<file path="config.mk">
export PLATFORM = ihp-sg13g2
export DESIGN_NAME = raster_scheduler_flat
export DESIGN_NICKNAME = d
export VERILOG_FILES = /design/src/rtl/raster_scheduler_if.sv /design/src/rtl/raster_scheduler.sv /design/src/flat_wrapper.sv
export SDC_FILE = /design/constraint.sdc
export NUM_CORES = 1
export LEC_CHECK = 0
export ABC_AREA = 0
export BUFFER_PORTS_ARGS = -buffer_cell sg13g2_buf_2
export CAP_MARGIN = 30
export CORE_UTILIZATION = 35
export DETAILED_ROUTE_END_ITERATION = 12
export SLEW_MARGIN = 20
export SYNTH_ARGS = -nofsm -noshare
export SYNTH_HDL_FRONTEND = slang
export SYNTH_SLANG_ARGS = --single-unit
</file>
<file path="constraint.sdc">
create_clock -name clk -period 8.42 [get_ports clk]
set_clock_uncertainty 0.05 [all_clocks]
set_input_delay 1.684 -clock clk [delete_from_list [all_inputs] [get_ports clk]]
set_output_delay 1.684 -clock clk [all_outputs]
set_load 0.02 [all_outputs]
</file>
<file path="src/rtl/raster_scheduler_if.sv">
// Bundles the triangle input, rasterizer and frame-buffer signals of raster_scheduler.
// The slave modport is the scheduler's view; master is the environment's.
interface raster_scheduler_if;
  logic         tri_valid;
  logic         tri_ready;
  logic [229:0] tri_data;
  logic         clear_req;
  logic [7:0]   clear_color;
  logic [229:0] r_tri;
  logic         r_start;
  logic         r_done;
  logic         r_we;
  logic [7:0]   r_din;
  logic [16:0]  r_addr;
  logic         fb_we;
  logic [7:0]   fb_din;
  logic [16:0]  fb_addr;
  logic         busy;
  logic [15:0]  tri_count;
  logic         wdog_err;

  modport slave (
    input  tri_valid, tri_data, clear_req, clear_color, r_done, r_we, r_din, r_addr,
    output tri_ready, r_tri, r_start, fb_we, fb_din, fb_addr, busy, tri_count, wdog_err
  );

  modport master (
    output tri_valid, tri_data, clear_req, clear_color, r_done, r_we, r_din, r_addr,
    input  tri_ready, r_tri, r_start, fb_we, fb_din, fb_addr, busy, tri_count, wdog_err
  );
endinterface

</file>
<file path="src/rtl/raster_scheduler.sv">
// Triangle FIFO + sequencer for the rasterizer, owning the frame-buffer port with a clear engine.
// Optional WAIT watchdog enabled by defining RASTER_WATCHDOG_EN.
module raster_scheduler #(
  parameter int unsigned DEPTH       = 4,
  parameter int unsigned FB_WORDS    = 76800,
  parameter int unsigned WDOG_CYCLES = 1048576
) (
  input  logic                  clk,
  input  logic                  rst,
  raster_scheduler_if.slave     bus
);

  localparam int unsigned PtrW = $clog2(DEPTH);

  typedef enum logic [2:0] {StIdle, StLoad, StStart, StWait, StClear} state_e;

  state_e state_q, state_d;

  logic [229:0]    mem_q [DEPTH];
  logic [PtrW-1:0] wr_ptr_q, rd_ptr_q;
  logic [PtrW:0]   cnt_q;
  logic            full, empty, push, pop;

  logic [229:0] r_tri_q;
  logic [15:0]  tri_count_q;
  logic         clear_pend_q;
  logic [7:0]   clr_color_q;
  logic [16:0]  clr_cnt_q;
  logic         enter_clear;
  logic         clr_last;
  logic         wdog_hit;

  assign full        = (cnt_q == (PtrW + 1)'(DEPTH));
  assign empty       = (cnt_q == '0);
  assign push        = bus.tri_valid && !full;
  assign pop         = (state_q == StLoad);
  assign enter_clear = (state_q == StIdle) && clear_pend_q;
  assign clr_last    = (clr_cnt_q == 17'(FB_WORDS - 1));

  // FIFO storage carries no reset; only pointers and occupancy matter after reset.
  always_ff @(posedge clk) begin
    if (push) mem_q[wr_ptr_q] <= bus.tri_data;
  end

  always_ff @(posedge clk or posedge rst) begin
    if (rst) begin
      wr_ptr_q <= '0;
      rd_ptr_q <= '0;
      cnt_q    <= '0;
    end else begin
      if (push) wr_ptr_q <= wr_ptr_q + 1'b1;
      if (pop)  rd_ptr_q <= rd_ptr_q + 1'b1;
      case ({push, pop})
        2'b10:   cnt_q <= cnt_q + 1'b1;
        2'b01:   cnt_q <= cnt_q - 1'b1;
        default: cnt_q <= cnt_q;
      endcase
    end
  end

  always_ff @(posedge clk or posedge rst) begin
    if (rst) state_q <= StIdle;
    else     state_q <= state_d;
  end

  always_comb begin
    state_d = state_q;
    unique case (state_q)
      StIdle: begin
        if (clear_pend_q) state_d = StClear;
        else if (!empty)  state_d = StLoad;
      end
      StLoad:  state_d = StStart;
      StStart: state_d = StWait;
      StWait:  if (bus.r_done || wdog_hit) state_d = StIdle;
      StClear: if (clr_last) state_d = StIdle;
      default: state_d = StIdle;
    endcase
  end

  always_ff @(posedge clk or posedge rst) begin
    if (rst) begin
      r_tri_q      <= '0;
      tri_count_q  <= '0;
      clear_pend_q <= 1'b0;
      clr_color_q  <= '0;
      clr_cnt_q    <= '0;
    end else begin
      if (state_q == StLoad) r_tri_q <= mem_q[rd_ptr_q];
      if (state_q == StWait && bus.r_done) tri_count_q <= tri_count_q + 1'b1;
      // Requests landing on the entry cycle merge into the clear being started.
      if (enter_clear)        clear_pend_q <= 1'b0;
      else if (bus.clear_req) clear_pend_q <= 1'b1;
      if (enter_clear) begin
        clr_color_q <= bus.clear_color;
        clr_cnt_q   <= '0;
      end else if (state_q == StClear) begin
        clr_cnt_q <= clr_cnt_q + 1'b1;
      end
    end
  end

`ifdef RASTER_WATCHDOG_EN
  logic [31:0] wdog_cnt_q;
  logic        wdog_err_q;

  assign wdog_hit = (state_q == StWait) && !bus.r_done && (wdog_cnt_q == 32'(WDOG_CYCLES - 1));

  always_ff @(posedge clk or posedge rst) begin
    if (rst) begin
      wdog_cnt_q <= '0;
      wdog_err_q <= 1'b0;
    end else begin
      if (state_q == StStart)     wdog_cnt_q <= '0;
      else if (state_q == StWait) wdog_cnt_q <= wdog_cnt_q + 1'b1;
      if (wdog_hit) wdog_err_q <= 1'b1;
    end
  end

  assign bus.wdog_err = wdog_err_q;
`else
  assign wdog_hit     = 1'b0;
  assign bus.wdog_err = 1'b0;
`endif

  always_comb begin
    bus.tri_ready = !full;
    bus.r_tri     = r_tri_q;
    bus.r_start   = (state_q == StStart);
    bus.tri_count = tri_count_q;
    bus.busy      = (state_q != StIdle) || !empty || clear_pend_q;
    if (state_q == StClear) begin
      bus.fb_we   = 1'b1;
      bus.fb_din  = clr_color_q;
      bus.fb_addr = clr_cnt_q;
    end else begin
      bus.fb_we   = bus.r_we;
      bus.fb_din  = bus.r_din;
      bus.fb_addr = bus.r_addr;
    end
  end

endmodule

</file>
<file path="src/flat_wrapper.sv">
// flat-port wrapper written by rule: the top's interface ports become plain ports
module raster_scheduler_flat 
#(
  parameter int unsigned DEPTH       = 4,
  parameter int unsigned FB_WORDS    = 76800,
  parameter int unsigned WDOG_CYCLES = 1048576
)
  (clk, rst, bus_tri_valid, bus_tri_data, bus_clear_req, bus_clear_color, bus_r_done, bus_r_we, bus_r_din, bus_r_addr, bus_tri_ready, bus_r_tri, bus_r_start, bus_fb_we, bus_fb_din, bus_fb_addr, bus_busy, bus_tri_count, bus_wdog_err);
  raster_scheduler_if bus_i ();
  input  logic clk;
  input  logic rst;
  input wire logic [$bits(bus_i.tri_valid)-1:0] bus_tri_valid;
  input wire logic [$bits(bus_i.tri_data)-1:0] bus_tri_data;
  input wire logic [$bits(bus_i.clear_req)-1:0] bus_clear_req;
  input wire logic [$bits(bus_i.clear_color)-1:0] bus_clear_color;
  input wire logic [$bits(bus_i.r_done)-1:0] bus_r_done;
  input wire logic [$bits(bus_i.r_we)-1:0] bus_r_we;
  input wire logic [$bits(bus_i.r_din)-1:0] bus_r_din;
  input wire logic [$bits(bus_i.r_addr)-1:0] bus_r_addr;
  output wire logic [$bits(bus_i.tri_ready)-1:0] bus_tri_ready;
  output wire logic [$bits(bus_i.r_tri)-1:0] bus_r_tri;
  output wire logic [$bits(bus_i.r_start)-1:0] bus_r_start;
  output wire logic [$bits(bus_i.fb_we)-1:0] bus_fb_we;
  output wire logic [$bits(bus_i.fb_din)-1:0] bus_fb_din;
  output wire logic [$bits(bus_i.fb_addr)-1:0] bus_fb_addr;
  output wire logic [$bits(bus_i.busy)-1:0] bus_busy;
  output wire logic [$bits(bus_i.tri_count)-1:0] bus_tri_count;
  output wire logic [$bits(bus_i.wdog_err)-1:0] bus_wdog_err;
  assign bus_i.tri_valid = bus_tri_valid;
  assign bus_i.tri_data = bus_tri_data;
  assign bus_i.clear_req = bus_clear_req;
  assign bus_i.clear_color = bus_clear_color;
  assign bus_i.r_done = bus_r_done;
  assign bus_i.r_we = bus_r_we;
  assign bus_i.r_din = bus_r_din;
  assign bus_i.r_addr = bus_r_addr;
  assign bus_tri_ready = bus_i.tri_ready;
  assign bus_r_tri = bus_i.r_tri;
  assign bus_r_start = bus_i.r_start;
  assign bus_fb_we = bus_i.fb_we;
  assign bus_fb_din = bus_i.fb_din;
  assign bus_fb_addr = bus_i.fb_addr;
  assign bus_busy = bus_i.busy;
  assign bus_tri_count = bus_i.tri_count;
  assign bus_wdog_err = bus_i.wdog_err;
  raster_scheduler #(.DEPTH(DEPTH), .FB_WORDS(FB_WORDS), .WDOG_CYCLES(WDOG_CYCLES)) u_core (.clk(clk), .rst(rst), .bus(bus_i));
endmodule
</file>
==> impl_metrics.env, run 1 <==
export IMPL_insertedDiodeCount=0
export IMPL_p_sw_share_pct=21.62
export IMPL_timing_fmax_mhz=270.6
export IMPL_die_width_um=556.7
export IMPL_min_path_type="reg2reg"
export IMPL_wl_metal3_um=87340
export IMPL_final_seq_area_mm2=0.05888
export IMPL_clock_power_share_pct=22.3
export IMPL_synth_mux_area_fraction_pct=31.67
export IMPL_clk_insertion_delay_late_ns=0.44
export IMPL_layout_worst_path_cycle_share_pct=43.90
export IMPL_yosysSeqAreaShare_pct=61.81
export IMPL_syn_cell_area_mm2=0.09527
export IMPL_cts_hold_repair_buffers=0
export IMPL_p_leak_nw=10650
export IMPL_fillers=15050
export IMPL_power_sequential_fraction_pct=52.0
export IMPL_post_dr_vias_cell=5.803
export IMPL_grt_first_pass_wirelength_um=256700
export IMPL_setup_tns_final_ns=0
export IMPL_gp_routability_congestion=0.5335
export IMPL_run_status="complete, but fails checks"
export IMPL_design_die_area_mm2=0.3100
export IMPL_dp_final_hpwl_um=134700
export IMPL_drive_gt1_share_pct=16.01
export IMPL_num_tap_cells=0
export IMPL_synth_xor_xnor_area_share_pct=0.5028
export IMPL_gr_total_overflow=0
export IMPL_critPathArrivalTime_ns=1.96
export IMPL_grt_max_degree=17
export IMPL_timing_critical_path_from_type="input pin"
export IMPL_postSynth_topFlopCell="dfrbpq_1"
export IMPL_antenna_left=0
export IMPL_core_region_area_mm2=0.2700
export IMPL_synthesis_yosys_warnings=1
export IMPL_detail_route_first_pass_iterations=4
export IMPL_placement_io_buffers=543
export IMPL_initial_core_util_pct=35.29
export IMPL_vias=27721
export IMPL_slew_headroom_pct=58.26
export IMPL_ir_drop_v=0.002681
export IMPL_cts_inserted_buffers=200
export IMPL_tritoncts="done"
export IMPL_drc=0
export IMPL_post_synthesis_cell_type_with_the_largest_combined_area="dfrbpq_1"
export IMPL_fanout_violations=1
export IMPL_synth_cells_most_frequent="dfrbpq_1, mux2_1, mux4_1"
export IMPL_drv_max_cap_violation_count=0
export IMPL_hold_viol_final=0
export IMPL_p_int_mw=19.09
export IMPL_yosysUniqueCellTypes=36
export IMPL_total_switching_power_mw=5.268
export IMPL_postSynthCellCount=3017
export IMPL_clockRootBuffer="buf_16"
export IMPL_final_non_filler_cell_area_mm2=0.1142
export IMPL_fraction_of_the_mapped_netlist_area_in_compound_gates_pct=0.1771
export IMPL_power_share_combinational_pct=25.8
export IMPL_power_density_cell_area_mw_per_mm2=213.3
export IMPL_finalNetCount=5037
export IMPL_routedLengthmetal2_um=86740
export IMPL_grt_pass1_vias=32200
export IMPL_timing_final_setup_violations=0
export IMPL_post_synth_top_area_fraction_pct=61.81
export IMPL_placed_cell_area_mm2=0.1047
export IMPL_maxUsedRoutingLayer="Metal5"
export IMPL_post_synth_and_or_nand_nor_area_fraction_pct=1.061
export IMPL_failed_checks="max-fanout violations"
export IMPL_timing_final_max_slew_violations=0
export IMPL_worst_setup_ep_type="output pin"
export IMPL_critical_path_required_ns=6.69
export IMPL_rsz0062_at_grt="no"
export IMPL_syn_avg_cell_area_um2=31.58
export IMPL_critPathKind="in2out"
export IMPL_worst_setup_hold_path_clk_slew_ns=0.02
export IMPL_multi_input_area_mm2=0.03183
export IMPL_die_height_um=556.7
export IMPL_yosys_cell_count_top_type="dfrbpq_1"
export IMPL_antenna_violations_before_repair=3
export IMPL_cts_htree_levels=5
export IMPL_io_pin_count=545
export IMPL_cts_repair_resized=0
export IMPL_clock_tree_buf_depth=4
export IMPL_gr_usage_all_layers_pct=7.146
export IMPL_drtIter0Drc=834
export IMPL_fin_crit_ns=3.696
export IMPL_routed_wl_metal4_um=345
export IMPL_post_cts_setup_buffer_count=0
export IMPL_totalWireLength_um=174500
export IMPL_synth_comb_area_leader="multiplexers"
export IMPL_timing_worst_slew_pin_value_ns=1.047
export IMPL_ys_ff_latch=1202
export IMPL_synthToLayoutAreaGrowth_pct=19.92
export IMPL_timing_critical_path_fanout_max=1
export IMPL_cts_num_sinks=1202
export IMPL_core_rowCount=137
export IMPL_route_detailed_wl_per_inst_um=36.52
export IMPL_ys_top_cells_by_area="dfrbpq_1, mux2_1, mux4_1, buf_8, buf_16"
-- area by class of cell --
cell class	count	share of cell area [%]
clock inverters	1	0.004764
tie cells	921	5.851
flip-flops and latches	1202	51.54
inverters	13	0.06352
clock buffers	210	8.338
repair buffers	862	6.341
multi-input cells	1568	27.86
-- power groups by stage --
| stage | sequential (mW) | clock (mW) | combinational, mW |
|---|---|---|---|
| after floorplan | 12.7 | 0 | 4.88 |
| after global placement | 12.7 | 0 | 6.31 |
| after detailed placement | 12.8 | 0 | 6.35 |
| after CTS | 12.7 | 5.48 | 6.40 |
| after global routing | 12.9 | 5.70 | 6.80 |
| final | 12.7 | 5.43 | 6.28 |
-- per-stage QoR --
step / hold WS [ns] / std cells / power [mW] / worst slack [ns] / util, %
2_1_floorplan: 0.2485 / 3936 / 17.56 / 1.719 / -
4_1_cts: 0.2322 / 4777 / 24.59 / 4.608 / 42.32
3_5_place_dp: 0.2233 / 4566 / 19.10 / 4.056 / 38.79
3_3_place_gp: 0.2213 / 4566 / 19.01 / 4.145 / 38.79
5_1_grt: 0.2458 / 4777 / 25.39 / 4.494 / 42.32
6_report: 0.2291 / 4777 / 24.36 / 4.724 / 42.32
-- final timing paths --
path	start	to	slack, ns	depth (start not counted)
worst max-delay path	bus_r_din[7]	bus_fb_din[7]	4.72	3
worst min-delay path	u_core.bus.tri_count[15]	u_core.bus.tri_count[15]	0.23	1
worst max register to register	u_core.state_q[0]	u_core.bus.r_tri[193]	5.41	9
worst min register to register	u_core.bus.tri_count[15]	u_core.bus.tri_count[15]	0.23	1
max in group asynchronous	rst	u_core.bus.r_tri[198]	5.10	7
min in group asynchronous	rst	u_core.bus.r_tri[15]	1.84	2
-- layout by cell type, fill, tap and decap left out, types with 2 or more instances in the layout --
cell type and count:
buf_1 317, nand4_1 11, or4_1 2, xnor2_1 27
o21ai_1 14, and2_1 4, buf_2 545, tiehi 920
nor2_1 22, mux2_1 1180, nand3b_1 2, inv_1 13
and4_1 2, nand2b_1 5, xor2_1 6, a21oi_1 3
nand3_1 17, dfrbpq_1 1202, buf_16 210, nor3_1 3
and3_1 4, nor3_2 4, nand2_1 24, mux4_1 230
-- registers in the layout, summed over array words and instances, names as in the netlist --
name,cells
u_core.mem_q,920
u_core.bus.r_tri,230
u_core.clr_cnt_q,17
u_core.bus.tri_count,16
u_core.clr_color_q,8
u_core.cnt_q,3
u_core.state_q,3
u_core.rd_ptr_q,2
u_core.wr_ptr_q,2
u_core.clear_pend_q,1
-- metal layers --
metal / vias to the layer above / GRT usage [%]
Metal1: 14929 / -
Metal2: 12732 / 15.54
Metal3: 54 / 13.16
Metal4: 6 / 0.003975
Metal5: - / 0
-- critical path, cell delays in order --
cell and delay (ns):
buf_2 0.06, mux2_1 0.11, buf_2 0.11
-- kinds of logic after synthesis --
group,after synthesis
other cells,2
xor+xnor,33
mux,1410
simple gates,107
flops,1202
buf+inv,245
compound gates,18
No activity file was read; power rests on OpenSTA's default activity.
==> run 2, diff against run 1 <==
- clock period: 8.42 -> 3.9 ns (I/O delays scaled with it)
==> run 2 against run 1 <==
Utilization increased by 0.096 points; power increased by 120%; global-route usage increased by 0.079 points; largest cell class unchanged; sequential share of layout area decreased by 0.12 points; critical path depth increased by 4; register-to-register slack got worse by 3.7 ns; sequential power increased by 110%; the run still ends with max-fanout violations unresolved.
==> impl_metrics.env, run 2 (same netlist as run 1, synthesis figures left out) <==
export IMPL_fanout_violations=1
export IMPL_crit_path_top_delay_cell="dfrbpq_1"
export IMPL_fin_crit_ns=2.604
export IMPL_grt_pass1_vias=31964
export IMPL_design_die_area_mm2=0.3100
export IMPL_crit_chain="nor2_1 -> nand2_1 -> buf_1 -> buf_1 -> buf_1 -> o21ai_1 -> buf_2"
export IMPL_totalWireLength_um=176200
export IMPL_core_rowCount=137
export IMPL_crit_family="buffers and inverters"
export IMPL_drc=0
export IMPL_insertedDiodeCount=0
export IMPL_hold_viol_final=0
export IMPL_run_status="complete, but fails checks"
export IMPL_antenna_violations_before_repair=1
export IMPL_cts_num_sinks=1202
export IMPL_power_density_cell_area_mw_per_mm2=460.2
export IMPL_r2r_end="u_core.mem_q[2][21]"
export IMPL_synthToLayoutAreaGrowth_pct=20.19
export IMPL_p_leak_nw=10630
export IMPL_slew_headroom_pct=70.73
export IMPL_clockRootBuffer="buf_16"
export IMPL_clock_tree_buf_depth=4
export IMPL_post_dr_vias_cell=5.797
export IMPL_critical_path_required_ns=3.07
export IMPL_failed_checks="max-fanout violations"
export IMPL_routed_wl_metal4_um=382
export IMPL_max_stage_delay_ns=0.21
export IMPL_postLayoutCoreUtil_pct=42.42
export IMPL_vias=27812
export IMPL_tritoncts="done"
export IMPL_timing_fmax_mhz=384.1
export IMPL_registers_top_by_ff_count="u_core.mem_q"
export IMPL_largest_register_ffs=920
export IMPL_rrSetupSlack_ns=1.73
export IMPL_grt_max_degree=17
export IMPL_setup_tns_final_ns=0
export IMPL_rr_worst_depth=6
export IMPL_post_cts_setup_buffer_count=0
export IMPL_clk_insertion_delay_late_ns=0.43
export IMPL_timing_worst_slew_pin_value_ns=0.7339
export IMPL_crit_path_most_repeated_cell="buf_1"
export IMPL_detail_route_first_pass_iterations=4
export IMPL_worst_setup_hold_path_clk_slew_ns=0.02
export IMPL_timing_final_setup_violations=0
export IMPL_gr_usage_all_layers_pct=7.224
export IMPL_critPathKind="reg2out"
export IMPL_placement_io_buffers=543
export IMPL_gr_total_overflow=0
export IMPL_min_path_type="reg2reg"
export IMPL_r2r_start="u_core.cnt_q[1]"
export IMPL_die_width_um=556.7
export IMPL_layout_cells_most_common_list="dfrbpq_1, mux2_1, tiehi, buf_2, buf_1"
export IMPL_min_delay_worst_endpoint="u_core.bus.tri_count[15]"
export IMPL_die_height_um=556.7
export IMPL_ir_drop_v=0.006422
export IMPL_cts_inserted_buffers=200
export IMPL_worst_setup_ep_type="output pin"
export IMPL_grt_first_pass_wirelength_um=258500
export IMPL_dp_final_hpwl_um=135200
export IMPL_timing_final_max_slew_violations=0
export IMPL_routedLengthmetal2_um=89020
export IMPL_critPathArrivalTime_ns=1.77
export IMPL_worst_hold_path_cells=1
export IMPL_cts_hold_repair_buffers=0
export IMPL_timing_critical_path_fanout_max=8
export IMPL_worstSetupPathDepth=7
export IMPL_drv_max_cap_violation_count=0
export IMPL_initial_core_util_pct=35.29
export IMPL_gp_routability_congestion=0.5324
export IMPL_cp_buffers_inverters=4
export IMPL_antenna_left=0
export IMPL_io_pin_count=545
export IMPL_cts_htree_levels=5
export IMPL_finalNetCount=5059
export IMPL_min_from="u_core.bus.tri_count[15]"
export IMPL_core_region_area_mm2=0.2700
export IMPL_wl_metal3_um=86780
export IMPL_layout_worst_path_cycle_share_pct=66.76
export IMPL_drive_gt1_share_pct=16.57
export IMPL_cts_repair_resized=0
export IMPL_num_tap_cells=0
export IMPL_rsz0062_at_grt="no"
export IMPL_layout_commonest_cell="dfrbpq_1"
export IMPL_route_detailed_wl_per_inst_um=36.72
export IMPL_timing_critical_path_from_type="flip-flop"
export IMPL_drtIter0Drc=866
run 2: changes by cell type in the layout (fill, tap and decap cells not counted):
cell,delta
buf_1,-7
buf_4,+4
buf_2,+23
inv_1,-2
buf_8,+2
inv_2,+1
run 2: area by class of cell:
class | instances | area (um2)
Fill cell | 15113 | 155400
Sequential cell | 1202 | 58880
Multi-Input combinational cell | 1568 | 31830
Clock buffer | 210 | 9526
Timing Repair Buffer | 884 | 7508
Tie cell | 921 | 6684
Inverter | 13 | 74.39
run 2: how the worst max path moves through the flow:
stage / startpoint / endpoint / slack, ns
final: u_core.state_q[0] / bus_fb_addr[7] / 1.30
after detailed placement: bus_tri_valid / u_core.mem_q[2][62] / 0.98
after global placement: bus_tri_valid / u_core.mem_q[2][88] / 1.00
after global routing: u_core.state_q[0] / bus_fb_addr[7] / 1.0
after floorplan: rst / u_core.bus.r_tri[0] / 0.46
after CTS: u_core.state_q[0] / bus_fb_addr[6] / 1.10
run 2: power by group:
group | total (mW) | internal, mW | switching (mW)
clock network | 11.7 | 7.83 | 3.84
logic | 13.7 | 8.22 | 5.49
registers | 27.3 | 25.2 | 2.11
run 2: per-layer routing:
metal | track usage [%] | share of wire, % | vias up
Metal1 | - | - | 14999
Metal5 | 0 | 0 | -
Metal4 | 0.02120 | 0.22 | 0
Metal3 | 13.07 | 49 | 46
Metal2 | 15.99 | 51 | 12767
run 2: stage by stage:
stage / setup slack, ns / power (mW) / area, um2 / std cells / hold WS, ns
after floorplan: 0.4565 / 37.87 / 101900 / 3936 / 0.2485
after global placement: 1.004 / 41.17 / 105000 / 4588 / 0.2215
after detailed placement: 0.9804 / 41.38 / 105000 / 4588 / 0.2215
after CTS: 1.101 / 53.17 / 114500 / 4798 / 0.2309
after global routing: 0.9971 / 54.90 / 114500 / 4798 / 0.2422
final: 1.296 / 52.70 / 114500 / 4798 / 0.2276
==> run 3, diff against run 2 <==
- clock period: 3.9 -> 2.2 ns (I/O delays scaled with it)
==> run 3 against run 2 <==
The flow still finishes with violations (max-fanout violations); power grew 78%; setup slack lost 1.0 ns; non-clock buffer count grew 145; sequential share of layout area shrank 1.1 points; utilization grew 0.92 points; sequential power grew 77%; largest power group unchanged; highest routed layer is now Metal5.
==> impl_metrics.env, run 3 (same netlist as run 1, synthesis figures left out) <==
export IMPL_initial_core_util_pct=35.29
export IMPL_grt_pass1_vias=32437
export IMPL_run_status="complete, but fails checks"
export IMPL_drtIter0Drc=839
export IMPL_drc=0
export IMPL_drv_max_cap_violation_count=0
export IMPL_clock_tree_buf_depth=4
export IMPL_fanout_violations=1
export IMPL_final_non_filler_cell_area_mm2=0.1170
export IMPL_grt_first_pass_wirelength_um=260600
export IMPL_cts_htree_levels=5
export IMPL_registers_top_by_ff_count="u_core.mem_q"
export IMPL_failed_checks="max-fanout violations"
export IMPL_layout_commonest_cell="dfrbpq_1"
export IMPL_gr_total_overflow=0
export IMPL_post_dr_vias_cell=5.744
export IMPL_slew_headroom_pct=82.24
export IMPL_ir_drop_v=0.01709
export IMPL_power_density_cell_area_mw_per_mm2=803.3
export IMPL_totalWireLength_um=177900
export IMPL_vias=28395
export IMPL_layout_worst_path_cycle_share_pct=87.07
export IMPL_rsz0062_at_grt="no"
export IMPL_gr_usage_all_layers_pct=7.289
export IMPL_placement_io_buffers=543
export IMPL_clk_insertion_delay_late_ns=0.44
export IMPL_worst_setup_ep_type="output pin"
export IMPL_largest_register_ffs=920
export IMPL_timing_critical_path_fanout_max=8
export IMPL_antenna_violations_before_repair=0
export IMPL_grt_max_degree=17
export IMPL_worst_setup_hold_path_clk_slew_ns=0.02
export IMPL_hold_viol_final=0
export IMPL_p_leak_nw=10530
export IMPL_die_height_um=556.7
export IMPL_route_detailed_wl_per_inst_um=35.98
export IMPL_drive_gt1_share_pct=18.33
export IMPL_setup_tns_final_ns=0
export IMPL_layout_cells_most_common_list="dfrbpq_1, mux2_1, tiehi, buf_2, buf_1"
export IMPL_num_tap_cells=0
export IMPL_fin_worst_hold_slack_ns=0.1763
export IMPL_core_rowCount=137
export IMPL_dp_final_hpwl_um=137100
export IMPL_critPathKind="reg2out"
export IMPL_core_region_area_mm2=0.2700
export IMPL_min_path_type="in2reg"
export IMPL_cts_num_sinks=1202
export IMPL_critical_path_required_ns=1.71
export IMPL_place_detailed_instances=4642
export IMPL_placed_cell_area_mm2=0.1060
export IMPL_timing_final_setup_violations=0
export IMPL_clockRootBuffer="buf_16"
export IMPL_timing_worst_slew_pin_value_ns=0.4453
export IMPL_antenna_left=0
export IMPL_design_die_area_mm2=0.3100
export IMPL_timing_fmax_mhz=522.1
export IMPL_finish_cell_count_without_fillers=4943
export IMPL_critPathArrivalTime_ns=1.43
export IMPL_timing_critical_path_from_type="flip-flop"
export IMPL_gp_routability_congestion=0.5350
export IMPL_io_pin_count=545
export IMPL_die_width_um=556.7
export IMPL_postLayoutCoreUtil_pct=43.34
export IMPL_tritoncts="done"
export IMPL_fin_crit_ns=1.916
export IMPL_detail_route_first_pass_iterations=4
export IMPL_insertedDiodeCount=0
export IMPL_synthToLayoutAreaGrowth_pct=22.80
export IMPL_timing_final_max_slew_violations=0
export IMPL_cts_inserted_buffers=200
export IMPL_finalNetCount=5204
run 3: critical path, stage by stage, from the launching register on:
cell and delay [ns]:
dfrbpq_1 0.18, buf_1 0.13, nor2_2 0.11, nand2_2 0.13
buf_2 0.17, mux2_1 0.16, buf_2 0.10
run 3: worst paths after layout:
| kind | startpoint | endpoint | slack (ns) | cells past startpoint |
|---|---|---|---|---|
| min in group asynchronous | rst | u_core.bus.r_tri[92] | 0.43 | 3 |
| worst min-delay path | bus_tri_data[50] | u_core.mem_q[3][50] | 0.18 | 2 |
| worst max register to register | u_core.cnt_q[1] | u_core.mem_q[1][149] | 0.60 | 7 |
| max in group asynchronous | rst | u_core.clr_cnt_q[10] | 1.21 | 5 |
| worst max-delay path | u_core.state_q[1] | bus_fb_din[4] | 0.28 | 6 |
| worst min register to register | u_core.bus.tri_count[15] | u_core.bus.tri_count[15] | 0.23 | 1 |
run 3: layer usage:
layer   vias to the layer above  routed length (um)  track usage [%]
Metal3                      103               86860            13.03
Metal5                        -                  17                0
Metal1                    15289                   -                -
Metal2                    13001               90430            16.34
Metal4                        2                 565                0
run 3: layout make-up:
cell class	instances	area, um2
sequential	1202	58880
tie	921	6684
multi-input combinational	1568	31840
timing repair buffer	1029	9981
inverter	13	78.02
fill	14954	153000
clock buffer	210	9526
run 3: per-stage QoR:
stage               worst slack, ns  total power, mW
detailed placement           0.2501            73.74
global route               0.003787            97.87
finish                       0.2845            93.98
global placement             0.2712            73.37
floorplan                    0.2688            67.10
CTS                         0.02684            94.75
run 3: power by group:
part | internal, mW | switching (mW)
registers | 44.7 | 3.71
clock network | 13.9 | 6.81
logic | 15.1 | 9.83
total | 73.6 | 20.3
run 3: timing repair:
| item | 4_1_cts | 5_1_grt |
|---|---|---|
| endpoints found under the setup margin | 21 | 23 |
| hold buffers | 81 | 8 |
| pin swaps | 0 | 0 |
| setup buffers | 0 | 2 |
| hold endpoints to repair | 231 | 11 |
| resized for setup | 3 | 1 |
